--- src/rtl/lcm_pkg.sv ---
// Shared definitions for the LCM stage: FSM state encoding and default width.
package lcm_pkg;

    localparam int LCM_W = 16;

    typedef enum logic [1:0] {
        LS_IDLE = 2'd0,
        LS_DIV  = 2'd1,
        LS_MUL  = 2'd2,
        LS_DONE = 2'd3
    } lcm_state_e;

endpackage

--- src/rtl/lcm_from_gcd_if.sv ---
// Operand/result bundle between the GCD write port, the LCM stage and the result collector.
interface lcm_from_gcd_if
    import lcm_pkg::*;
#(
    parameter int WIDTH = LCM_W
) ();

    logic                 start;
    logic [WIDTH-1:0]     a;
    logic [WIDTH-1:0]     b;
    logic [WIDTH-1:0]     g;
    logic                 busy;
    logic                 done;
    logic [2*WIDTH-1:0]   lcm;
    logic                 rem_nz;

    // Upstream side: presents operands and the start pulse, watches status/result.
    modport master (
        output start, a, b, g,
        input  busy, done, lcm, rem_nz
    );

    // LCM stage side.
    modport slave (
        input  start, a, b, g,
        output busy, done, lcm, rem_nz
    );

endinterface

--- src/rtl/lcm_divstep_n.sv ---
// One combinational restoring-division step: shift in the next dividend bit,
// trial-subtract the divisor and keep the difference only if it did not borrow.
module lcm_divstep_n
    import lcm_pkg::*;
#(
    parameter int WIDTH = LCM_W
) (
    input  logic [WIDTH-1:0] rem_in,   // previous remainder, always < g so WIDTH bits suffice
    input  logic             a_bit,
    input  logic [WIDTH-1:0] g,
    output logic [WIDTH:0]   next_rem,
    output logic             q_bit
);

    logic [WIDTH:0] trial;
    logic [WIDTH:0] diff;
    logic           bout;

    assign trial = {rem_in, a_bit};

    subripple_n #(
        .WIDTH (WIDTH + 1)
    ) u_sub (
        .x    (trial),
        .y    ({1'b0, g}),
        .diff (diff),
        .bout (bout)
    );

    // No borrow means trial >= g: take the difference and emit a 1 quotient bit.
    assign q_bit    = ~bout;
    assign next_rem = bout ? trial : diff;

endmodule

--- src/rtl/subripple_n.sv ---
// N-bit ripple-borrow subtractor: diff = x - y, bout set when x < y.
module subripple_n #(
    parameter int WIDTH = 16
) (
    input  logic [WIDTH-1:0] x,
    input  logic [WIDTH-1:0] y,
    output logic [WIDTH-1:0] diff,
    output logic             bout
);

    logic [WIDTH:0] borrow;

    assign borrow[0] = 1'b0;

    for (genvar i = 0; i < WIDTH; i++) begin : g_bit
        assign diff[i]       = x[i] ^ y[i] ^ borrow[i];
        assign borrow[i + 1] = (~x[i] & y[i]) | (~(x[i] ^ y[i]) & borrow[i]);
    end

    assign bout = borrow[WIDTH];

endmodule

--- src/rtl/lcm_from_gcd.sv ---
// LCM stage fed by the GCD block: lcm = (a / g) * b via a WIDTH-step restoring
// divider then a WIDTH-step shift-add multiplier, fixed 2*WIDTH-cycle latency.
module lcm_from_gcd
    import lcm_pkg::*;
#(
    parameter int WIDTH = LCM_W
) (
    input  logic          clk,
    input  logic          reset,   // asynchronous, active-low
    lcm_from_gcd_if.slave bus
);

    localparam int CNT_W = (WIDTH > 1) ? $clog2(WIDTH) : 1;
    localparam logic [CNT_W-1:0] CNT_LAST = CNT_W'(WIDTH - 1);

    lcm_state_e           state_q, state_d;
    logic [CNT_W-1:0]     cnt_q, cnt_d;
    // a_q shifts the dividend out MSB-first while quotient bits enter at the
    // LSB, so after DIV it holds q and MUL consumes it LSB-first.
    logic [WIDTH-1:0]     a_q, a_d;
    logic [WIDTH-1:0]     g_q, g_d;
    logic [WIDTH:0]       rem_q, rem_d;
    logic                 zero_q, zero_d;
    logic [2*WIDTH-1:0]   mcand_q, mcand_d;   // b, shifted left one place per MUL step
    logic [2*WIDTH-1:0]   acc_q, acc_d;
    logic [2*WIDTH-1:0]   lcm_q, lcm_d;
    logic                 rem_nz_q, rem_nz_d;
    logic                 done_q, done_d;
    logic                 busy_q, busy_d;

    logic [WIDTH:0]       step_rem;
    logic                 step_q_bit;
    logic                 cnt_last;

    assign cnt_last = (cnt_q == CNT_LAST);

    lcm_divstep_n #(
        .WIDTH (WIDTH)
    ) u_divstep (
        .rem_in   (rem_q[WIDTH-1:0]),
        .a_bit    (a_q[WIDTH-1]),
        .g        (g_q),
        .next_rem (step_rem),
        .q_bit    (step_q_bit)
    );

    // State register; reset aborts any operation in flight.
    always_ff @(posedge clk or negedge reset) begin
        if (!reset) begin
            state_q <= LS_IDLE;
        end else begin
            state_q <= state_d;
        end
    end

    // Next-state: start only matters in IDLE, each compute phase lasts WIDTH cycles.
    always_comb begin
        state_d = state_q;
        case (state_q)
            LS_IDLE: if (bus.start) state_d = LS_DIV;
            LS_DIV:  if (cnt_last)  state_d = LS_MUL;
            LS_MUL:  if (cnt_last)  state_d = LS_DONE;
            LS_DONE: state_d = LS_IDLE;
            default: state_d = LS_IDLE;
        endcase
    end

    // Datapath and output next values for each state.
    always_comb begin
        cnt_d    = cnt_q;
        a_d      = a_q;
        g_d      = g_q;
        rem_d    = rem_q;
        zero_d   = zero_q;
        mcand_d  = mcand_q;
        acc_d    = acc_q;
        lcm_d    = lcm_q;
        rem_nz_d = rem_nz_q;

        case (state_q)
            LS_IDLE: begin
                if (bus.start) begin
                    a_d     = bus.a;
                    g_d     = bus.g;
                    mcand_d = {{WIDTH{1'b0}}, bus.b};
                    zero_d  = (bus.a == '0) | (bus.b == '0) | (bus.g == '0);
                    rem_d   = '0;
                    acc_d   = '0;
                    cnt_d   = '0;
                end
            end
            LS_DIV: begin
                rem_d = step_rem;
                a_d   = {a_q[WIDTH-2:0], step_q_bit};
                cnt_d = cnt_last ? '0 : cnt_q + CNT_W'(1);
            end
            LS_MUL: begin
                acc_d   = acc_q + (a_q[0] ? mcand_q : '0);
                a_d     = a_q >> 1;
                mcand_d = mcand_q << 1;
                cnt_d   = cnt_q + CNT_W'(1);
                // Result registers load on the same edge that enters DONE.
                if (cnt_last) begin
                    lcm_d    = zero_q ? '0 : acc_d;
                    rem_nz_d = zero_q ? 1'b0 : (rem_q != '0);
                end
            end
            default: ;
        endcase
    end

    // Status outputs are registered copies of the upcoming state.
    always_comb begin
        busy_d = (state_d != LS_IDLE);
        done_d = (state_d == LS_DONE);
    end

    // Datapath and output registers, all cleared by reset.
    always_ff @(posedge clk or negedge reset) begin
        if (!reset) begin
            cnt_q    <= '0;
            a_q      <= '0;
            g_q      <= '0;
            rem_q    <= '0;
            zero_q   <= 1'b0;
            mcand_q  <= '0;
            acc_q    <= '0;
            lcm_q    <= '0;
            rem_nz_q <= 1'b0;
            done_q   <= 1'b0;
            busy_q   <= 1'b0;
        end else begin
            cnt_q    <= cnt_d;
            a_q      <= a_d;
            g_q      <= g_d;
            rem_q    <= rem_d;
            zero_q   <= zero_d;
            mcand_q  <= mcand_d;
            acc_q    <= acc_d;
            lcm_q    <= lcm_d;
            rem_nz_q <= rem_nz_d;
            done_q   <= done_d;
            busy_q   <= busy_d;
        end
    end

    assign bus.busy   = busy_q;
    assign bus.done   = done_q;
    assign bus.lcm    = lcm_q;
    assign bus.rem_nz = rem_nz_q;

endmodule

--- src/flat_wrapper.sv ---
// flat-port wrapper written by rule: the top's interface ports become plain ports
module lcm_from_gcd_flat import lcm_pkg::*;
#(
    parameter int WIDTH = LCM_W
)
  (clk, reset, bus_start, bus_a, bus_b, bus_g, bus_busy, bus_done, bus_lcm, bus_rem_nz);
  lcm_from_gcd_if #(.WIDTH(WIDTH)) bus_i ();
  input  logic clk;
  input  logic reset;
  input wire logic [$bits(bus_i.start)-1:0] bus_start;
  input wire logic [$bits(bus_i.a)-1:0] bus_a;
  input wire logic [$bits(bus_i.b)-1:0] bus_b;
  input wire logic [$bits(bus_i.g)-1:0] bus_g;
  output wire logic [$bits(bus_i.busy)-1:0] bus_busy;
  output wire logic [$bits(bus_i.done)-1:0] bus_done;
  output wire logic [$bits(bus_i.lcm)-1:0] bus_lcm;
  output wire logic [$bits(bus_i.rem_nz)-1:0] bus_rem_nz;
  assign bus_i.start = bus_start;
  assign bus_i.a = bus_a;
  assign bus_i.b = bus_b;
  assign bus_i.g = bus_g;
  assign bus_busy = bus_i.busy;
  assign bus_done = bus_i.done;
  assign bus_lcm = bus_i.lcm;
  assign bus_rem_nz = bus_i.rem_nz;
  lcm_from_gcd #(.WIDTH(WIDTH)) u_core (.clk(clk), .reset(reset), .bus(bus_i));
endmodule
--- config.mk ---
export PLATFORM = ihp-sg13g2
export DESIGN_NAME = lcm_from_gcd_flat
export DESIGN_NICKNAME = d
export VERILOG_FILES = /design/src/rtl/lcm_pkg.sv /design/src/rtl/lcm_from_gcd_if.sv /design/src/rtl/lcm_divstep_n.sv /design/src/rtl/subripple_n.sv /design/src/rtl/lcm_from_gcd.sv /design/src/flat_wrapper.sv
export SDC_FILE = /design/constraint.sdc
export NUM_CORES = 1
export LEC_CHECK = 0
export ABC_AREA = 1
export ABC_CLOCK_PERIOD_IN_PS = 2800
export BUFFER_PORTS_ARGS = -buffer_cell sg13g2_buf_2
export CORE_MARGIN = 22
export CORE_UTILIZATION = 30
export CTS_CLUSTER_SIZE = 6
export DETAILED_ROUTE_END_ITERATION = 10
export GPL_TIMING_DRIVEN = 0
export PLACE_DENSITY = 0.59
export SLEW_MARGIN = 20
export SYNTH_ARGS = -nofsm -noshare
export SYNTH_HDL_FRONTEND = slang
export SYNTH_SLANG_ARGS = --single-unit
--- constraint.sdc ---
create_clock -name clk -period 2.8 [get_ports clk]
set_clock_uncertainty 0.15 [all_clocks]
set_input_delay 0.28 -clock clk [delete_from_list [all_inputs] [get_ports clk]]
set_output_delay 0.28 -clock clk [all_outputs]
set_load 0.05 [all_outputs]
* Word-level counts from Yosys, hierarchy flattened
Cells that the tools add are included.
** Cells by class
- Bitwise gates (word level) :: 114
- Add/sub/neg operators :: 2
- Equality and inequality tests :: 6
- Mux-type cells :: 19
- Reduce and logical (&&, ||, !) cells :: 14
** Operator list (number)
- $mux 32 :: 4
- $pmux 32 s2 :: 2
- $logic_not 16->1 :: 3
- $pmux 16 s3 :: 1
- $mux 17 :: 2
- $pmux 17 s2 :: 1
- $not 1->1 :: 33
- $add 32x32->32 :: 1
- $and 1x1->1 :: 32
- $xor 1x1->1 :: 32
- $or 1x1->1 :: 17
- $reduce_bool 17->1 :: 1
- $mux 16 :: 1
- $pmux 4 s3 :: 1
- $reduce_and 2->1 :: 5
- $mux 4 :: 2
- $pmux 2 s4 :: 1
- $eq 2x2->1 const B :: 3
- $mux 2 :: 3
- $reduce_bool 2->1 :: 3
- $add 4x1->4 const B :: 1
- $eq 4x4->1 const B :: 1
- $reduce_bool 3->1 :: 1
- $eq 2x1->1 const B :: 1
- other kinds (3) :: 3
** Word-level totals
- Flip-flop bits (word level) :: 155
- Output and inout bits :: 35

* Logic depth before layout (Yosys ltp)
Gate-level depths: netlist of run 1.
- Depth in word-level cells :: 35
- Gate-level depth with buffers :: 37

* Modules after synthesis
A second synthesis of run 1 with hierarchy kept.
** Second synthesis, totals
- Cell total of the unflattened synthesis :: 1122
- Area, all modules :: 16150.8 sq um
** Modules (own cells, without submodules)
- lcm_from_gcd :: cells each 980, area each 14563.2 sq um, times used 1
- subripple_n :: cells each 86, area each 996.1 sq um, times used 1
- lcm_divstep_n :: cells each 56, area each 591.5 sq um, times used 1

* Worst setup path before layout of run 1
No wires, ideal clock.
- Path kind :: reg2reg
- Start point :: register u_core.rem_q[0]
- End point :: register u_core.rem_q[10]
- Cell stages (with the launch flop) :: 37
- Data required time :: 2.523 ns
- Path slack :: 0.147 ns
- Data arrival time :: 2.375 ns
- Buffers on the path :: 1
- Clock period less this slack :: 2.653 ns
- Path through :: dfrbpq_1 -> xnor2_1 -> nand2b_2 -> o21ai_1 -> nand2_2 -> o21ai_1 -> nand2_2 -> o21ai_1 -> nand2_2 -> o21ai_1 -> nand2_2 -> o21ai_1 -> nand2_2 -> o21ai_1 -> nand2_2 -> nand2_2 -> nand2_2 -> o21ai_1 -> nand2_2 -> o21ai_1 -> nand2_2 -> o21ai_1 -> nand2_2 -> nand2_2 -> nand2_2 -> nand2_2 -> nand2_2 -> nand2_2 -> nand2_2 -> nand2_2 -> nand2_2 -> nand2_2 -> nand2_2 -> buf_8 -> nand2_1 -> nor2_1 -> o21ai_1
** On the way
- Word-level cells in the longest chain between the ends :: 35
- Elaborated cells on any way between the ends :: 38
- Classes of those cells :: mux (2); bitwise (36)
** Ends and longest elaborated chain
- start: declaration :: RTL line lcm_from_gcd.sv:22 : logic [WIDTH:0] rem_q, rem_d;
- start signal: assignment :: RTL line lcm_from_gcd.sv:136 : rem_q <= rem_d;
- $xor 1x1->1 :: RTL line subripple_n.sv:17 : assign borrow[i + 1] = (~x[i] & y[i]) | (~(x[i] ^ y[i]) & borrow[i]);
- $not 1->1 :: RTL line subripple_n.sv:17
- $and 1x1->1 :: RTL line subripple_n.sv:17
- $or 1x1->1 (*) :: RTL line subripple_n.sv:17
- $and 1x1->1 (*) :: RTL line subripple_n.sv:17
- $or 1x1->1 (*) :: RTL line subripple_n.sv:17
- $and 1x1->1 (*) :: RTL line subripple_n.sv:17
- $or 1x1->1 (*) :: RTL line subripple_n.sv:17
- (+19 left out)
- $or 1x1->1 :: RTL line subripple_n.sv:17
- $and 1x1->1 :: RTL line subripple_n.sv:17
- $or 1x1->1 :: RTL line subripple_n.sv:17
- $and 1x1->1 :: RTL line subripple_n.sv:17
- $or 1x1->1 :: RTL line subripple_n.sv:17
- $and 1x1->1 :: RTL line subripple_n.sv:17
- $mux 17 (*) :: RTL line lcm_divstep_n.sv:32 : assign next_rem = bout ? trial : diff;
- $pmux 17 s2 (*) :: RTL line lcm_from_gcd.sv:80 : case (state_q)
Every way passes the cells marked *; elsewhere a longest branch is shown, timed or not.
A chain may end at the register's enable or synchronous reset.

* Worst setup path in the final report of run 1
- Start point :: register u_core.a_q[15]
- End point :: register u_core.rem_q[6]
** On the way
- Word-level cells in the longest chain between the ends :: 35
- Elaborated cells on any way between the ends :: 36
- Classes of those cells :: mux (2); bitwise (34)
** Ends and longest elaborated chain
- start: declaration :: RTL line lcm_from_gcd.sv:20 : logic [WIDTH-1:0] a_q, a_d;
- start signal: assignment :: RTL line lcm_from_gcd.sv:122 : a_q <= '0;
- start signal: assignment :: RTL line lcm_from_gcd.sv:134 : a_q <= a_d;
- $not 1->1 (*) :: RTL line subripple_n.sv:17
- $and 1x1->1 (*) (2 in series) :: RTL line subripple_n.sv:17
- $or 1x1->1 (*) :: RTL line subripple_n.sv:17
- $and 1x1->1 (*) :: RTL line subripple_n.sv:17
- $or 1x1->1 (*) :: RTL line subripple_n.sv:17
- $and 1x1->1 (*) :: RTL line subripple_n.sv:17
- $or 1x1->1 (*) :: RTL line subripple_n.sv:17
- $and 1x1->1 (*) :: RTL line subripple_n.sv:17
- (+18 left out)
- $or 1x1->1 :: RTL line subripple_n.sv:17
- $and 1x1->1 :: RTL line subripple_n.sv:17
- $or 1x1->1 :: RTL line subripple_n.sv:17
- $and 1x1->1 :: RTL line subripple_n.sv:17
- $or 1x1->1 :: RTL line subripple_n.sv:17
- $and 1x1->1 :: RTL line subripple_n.sv:17
- $mux 17 (*) :: RTL line lcm_divstep_n.sv:32
- $pmux 17 s2 (*) :: RTL line lcm_from_gcd.sv:80
Marked as above.

==> metrics.cfg, run 1 <==
[run_status]
status=finished with violations
violations=fanout limit, setup timing

[timing]
slew_violations=0
hold-worst-slack_ns=0.0136
final_hold_viol_count=0
post-route-min-period_ns=3.29
drv_fanout=1
tns_ns=-8.35
tightest_slew_ns=0.319
max_slew_margin_pct=87.3
rsz0062_at_grt=yes
setup_ws_ns=-0.485
fin_crit_sh_pct=117
setup_viol=37
max_freq_ghz=0.304

[yosys]
ys_seq_area_share_pct=48.7
syn_area_um2=15600
synth_warnings=1
synth.most_common_cell=nand2_1
synth_top_area_share_pct=48.7
syn_inst=1055
yosys.area.top_type=dfrbpq_1
synth_area_per_cell_um2=14.8
netlist_top_cells_area=dfrbpq_1 (49%), o21ai_1 (9.3%), nand2_1 (8.1%)
ys_seq_elements=155
synth_fp_nets=1106
synth_ff_type=dfrbpq_1
ys_top_cells_by_count=nand2_1 (174), o21ai_1 (160), dfrbpq_1 (155)
synth_cell_types=29

[grt]
grt_antenna_before_repair=0
track_usage_pct=7.02
grt_pass1_wl_um=59300
grt_max_degree=17
grt_pass1_vias=8658
grt-ovfl-total=0

[clock_tree]
cts_root_buf=buf_8
cts_buffers=49
h-tree-depth=5
cts_tree=built
clock_path_buffers=3
clock_latency_ns=0.38
cts.sinks=155
clkTransAtPathRegs_ns=0.03

[place]
port_buffers=85
dp_hpwl_um=27600
place_congestion=0.528
post_dp_cell_area_um2=16900

[route]
postRouteAntennaNets=0
route.metal3.wl_um=17800
first_pass_iters=5
metal4_length_um=1770
avgViaCountPerCell=5.72
wl_metal2_um=19600
wl_per_cell_um=26.4
wl_um=39200
vias=8477
drtIter0Drc=447
drc=0

[setup_path]
slowest_delay_ns=0.19
start_kind=register
crit_top_cell=buf_1
cp_max_fo=3
worst_ep_required_time_ns=2.90
cp_slowest_cell=dfrbpq_2
path_class=reg2reg
end_kind=register
cp_data_arrival_time_ns=3.39

[hold_path]
hp-class=in2reg

[die]
ioPinCount=86
die_area_um2=74000
core_area_um2=51600
row_count=60
initial_core_util_pct=30.2
tapcell.inserted=0
fp.dieW_um=272
die_height_um=272

[job]
cap_violations=0

[cells_and_area]
synthToLayoutAreaGrowth_pct=31.4
stdcell_area_um2=20500
drive_gt1_share_pct=16.5
fill_cells=3260
final_nets=1530
antenna_cells=0

[power_and_ir_drop]
p_leak_uw=2.07
p_per_area_nw_per_um2=515
power_uw=10600
vdd_drop_max_mv=7.73

## power by group
part	switching, µW	internal, µW
combinational	2050	1800
clock	775	1700
sequential	317	3910
total	3150	7410
## critical path, delay by kind of cell, from the launching register on
kind / cells / cell delay, ns
simple gates: 10 / 0.68
buf+inv: 26 / 1.80
flops: 1 / 0.19
compound gates: 5 / 0.36
## cell type report
type	instances	area [µm²]	area share [%]
inverter	121	668	3.26
sequential	155	7600	37.1
clock buffer	49	1500	7.34
clock inverter	5	27.2	0.133
buffer	44	488	2.38
timing repair buffer	373	3240	15.8
multi-input combinational	735	6970	34.0
## registers in the layout, indices dropped and copies added, names as in the netlist
register           count
u_core.acc_q          32
u_core.bus.lcm        32
u_core.mcand_q        32
u_core.rem_q          17
u_core.a_q            16
u_core.g_q            16
u_core.cnt_q           4
u_core.state_q         2
u_core.bus.busy        1
u_core.bus.done        1
u_core.bus.rem_nz      1
u_core.zero_q          1
## what timing repair did
action,4_1_cts,5_1_grt
hold buffers,27,0
gates resized for setup,34,15
pin swaps,10,22
endpoints found under the hold margin,27,0
cloned,0,0
setup buffers,198,60
setup endpoints to repair,35,58
## metal layers
metal / vias to the layer above / track usage (%) / share of wire [%]
Metal5: - / 0 / 0.0026
Metal4: 2 / 0.743 / 4.5
Metal3: 230 / 11.6 / 45
Metal2: 3814 / 16.3 / 50
Metal1: 4431 / - / -
## stage by stage
| step | setup WS (ns) | util [%] | std cells |
|---|---|---|---|
| after floorplan | 0.147 | - | 1055 |
| after CTS | -0.135 | 39.7 | 1489 |
| after global placement | -0.318 | 31.7 | 1140 |
| after global routing | -0.634 | 39.7 | 1482 |
| final | -0.485 | 39.7 | 1482 |
| after detailed placement | -0.544 | 32.7 | 1212 |
## worst paths after layout
kind,startpoint,endpoint,slack [ns],cells after the start
max,u_core.a_q[15],u_core.rem_q[6],-0.49,41
min,bus_b[7],u_core.mcand_q[7],0.01,3
max reg2reg,u_core.a_q[15],u_core.rem_q[6],-0.49,41
min reg2reg,u_core.bus.lcm[15],u_core.bus.lcm[15],0.13,2
max in group asynchronous,reset,u_core.bus.lcm[20],1.50,6
min in group asynchronous,reset,u_core.rem_q[12],0.28,3
## placed cells by master (no fill, tap or decap), drive strengths merged
cell,count
xnor2,30
xor2,13
and4,2
inv,126
nand4,5
a221oi,2
and3,7
dlygate4sd3,27
nor3,22
nor4,10
nand2,227
a21oi,58
o21ai,160
buf,439
and2,3
or2,7
nand2b,30
mux2,21
nand3,45
a22oi,16
nor2b,12
dfrbpq,155
a21o,2
nor2,63
## logic make-up (layout without fill, tap and decap cells)
| group | after synthesis | after routing | synth area share (%) |
|---|---|---|---|
| multiplexers | 21 | 21 | 2.44 |
| AND/OR/NAND/NOR | 433 | 433 | 23.6 |
| AO/OA/AOI/OAI | 238 | 238 | 14.1 |
| flip-flops | 155 | 155 | 48.7 |
| buffers and inverters | 165 | 592 | 7.19 |
| XOR/XNOR | 43 | 43 | 4.00 |
(Power assumes the default switching activity.)
==> run 2: changes to the inputs <==
--- a/config.mk
+++ b/config.mk
@@ -9,11 +9,12 @@
 export ABC_CLOCK_PERIOD_IN_PS = 2800
 export BUFFER_PORTS_ARGS = -buffer_cell sg13g2_buf_2
 export CORE_MARGIN = 22
-export CORE_UTILIZATION = 30
+export CORE_UTILIZATION = 54
 export CTS_CLUSTER_SIZE = 6
 export DETAILED_ROUTE_END_ITERATION = 10
 export GPL_TIMING_DRIVEN = 0
-export PLACE_DENSITY = 0.59
+export PLACE_DENSITY = 0.9
+export SKIP_LAST_GASP = 1
 export SLEW_MARGIN = 20
 export SYNTH_ARGS = -nofsm -noshare
 export SYNTH_HDL_FRONTEND = slang
==> run 2 against run 1 <==
First-iteration DRC count increased to 3.8 times the previous value. The run still ends with fanout limit, setup timing unresolved. Cell area rose by 4.8%. Critical path depth down 8. Combinational power rose by 40%. Clock power increased by 4%. Worst setup slack worse by 0.45 ns.
==> metrics.cfg, run 2 (same netlist as run 1, synthesis figures left out) <==
[setup_path]
cp_slowest_cell=xor2_1
r2r_start=u_core.a_q[0]
r2r-end=u_core.acc_q[28]
slowest_delay_ns=0.22
crit_top_cell=nand2_2
cp_top_family=simple AND/OR/NAND/NOR gates
end_kind=register
cp_data_arrival_time_ns=3.83
path_buf_inv=3
worst_ep_required_time_ns=2.89
path_class=reg2reg
cp_num_cells=33
start_kind=register
r2r_setup_slack_ns=-0.94
cp_max_fo=5
r2r_cells=33

[cells_and_area]
drive_gt1_share_pct=16.9
antenna_cells=0
synthToLayoutAreaGrowth_pct=37.7
stdcell_area_um2=21500
fill_cells=991
final_nets=1646
most-common-layout-cells=buf_1 (384), o21ai_1 (160), nand2_1 (159)
final_common_cell=buf_1

[grt]
grt_pass1_vias=11500
track_usage_pct=17.9
grt_max_degree=17
grt_pass1_wl_um=89900
grt_antenna_before_repair=0
grt-ovfl-total=0

[timing]
slew_violations=0
fin_crit_sh_pct=133
max_freq_ghz=0.268
drv_fanout=1
post-route-min-period_ns=3.74
setup_ws_ns=-0.936
setup_viol=52
rsz0062_at_grt=yes
max_slew_margin_pct=86.9
tightest_slew_ns=0.328
final_hold_viol_count=0

[route]
wl_per_cell_um=36.8
vias=11700
first_pass_iters=5
drtIter0Drc=1685
wl_um=58800
avgViaCountPerCell=7.31
drc=0
postRouteAntennaNets=0

[power_and_ir_drop]
pwr-share-comb_pct=43.8
seq_power_share_pct=35.2
power_switching_uw=4380
vdd_drop_max_mv=10.7
p_per_area_nw_per_um2=574
sw_frac_of_total_pct=35.5
p_int_uw=7960
power.share.clock_pct=21.0
p_leak_uw=0.634

[die]
initial_core_util_pct=55.4
row_count=44
ioPinCount=86
die_area_um2=45800
tapcell.inserted=0
fp.dieW_um=214
core_area_um2=28200
die_height_um=214

[clock_tree]
cts.sinks=155
clock_latency_ns=0.38
clock_path_buffers=3
cts_root_buf=buf_8
cts_buffers=49
clkTransAtPathRegs_ns=0.03
h-tree-depth=5
cts_tree=built

[place]
dp_hpwl_um=26000
place_ws_ns=-0.478
place_congestion=0.545
port_buffers=85
post_dp_cell_area_um2=16900

[hold_path]
hp-class=in2reg
hold_end=u_core.mcand_q[7]
holdPathStages=3
holdCritStartpoint=bus_b[7]

[job]
cap_violations=0

[run_status]
violations=fanout limit, setup timing
status=finished with violations

## run 2: per-stage QoR
step           power [µW]  util (%)  std cells  setup TNS [ns]  hold slack, ns
2_1_floorplan        6340         -       1055               0           0.112
3_3_place_gp         6860      58.1       1140           -1.85           0.121
3_5_place_dp         7110      60.0       1212          -11.31           0.125
4_1_cts             11100      78.5       1710           -3.86        0.000377
5_1_grt             12800      76.3       1598          -38.33         0.00775
6_report            12300      76.3       1598          -31.18          0.0170
## run 2: tightest hold or removal path: stages
cell	delay (ns)
buf_2	0.06
o21ai_1	0.10
a21oi_1	0.06
## run 2: per-layer routing
| layer | GRT usage, % | wire (µm) | vias up |
|---|---|---|---|
| Metal1 | - | - | 4668 |
| Metal2 | 43.3 | 23800 | 5269 |
| Metal3 | 21.0 | 20100 | 1631 |
| Metal4 | 11.3 | 14400 | 108 |
| Metal5 | 0.107 | 456 | - |
## run 2: repair_timing
action                     in CTS  in global routing
pin swaps                      19                 36
resized for setup              39                 40
hold endpoints to repair       24                  0
setup endpoints to repair      37                 74
hold buffers                   24                  0
setup buffers                 437                 84
## run 2: power groups by stage
stage               registers (µW)  clock network (µW)  logic (µW)
global route                  4370                2670        5740
finish                        4340                2590        5400
detailed placement            4250                   0        2870
global placement              4230                   0        2620
CTS                           4230                2460        4440
floorplan                     4210                   0        2130
## run 2: layout make-up
cell class / count / area (µm²) / area share, %
flip-flops and latches: 155 / 7600 / 35.4
multi-input cells: 735 / 6980 / 32.5
repair buffers: 489 / 4210 / 19.6
clock buffers: 49 / 1500 / 7.00
inverters: 121 / 675 / 3.14
plain buffers: 44 / 488 / 2.27
clock inverters: 5 / 27.2 / 0.127
## run 2: worst max-delay path by stage
stage	end	from	slack (ns)
2_1_floorplan	u_core.rem_q[10]	u_core.rem_q[0]	0.15
3_3_place_gp	u_core.bus.lcm[31]	u_core.a_q[0]	-0.16
3_5_place_dp	u_core.bus.lcm[31]	u_core.a_q[0]	-0.48
4_1_cts	u_core.acc_q[5]	u_core.a_q[0]	-0.17
5_1_grt	u_core.acc_q[28]	u_core.a_q[0]	-1.04
6_report	u_core.acc_q[28]	u_core.a_q[0]	-0.94
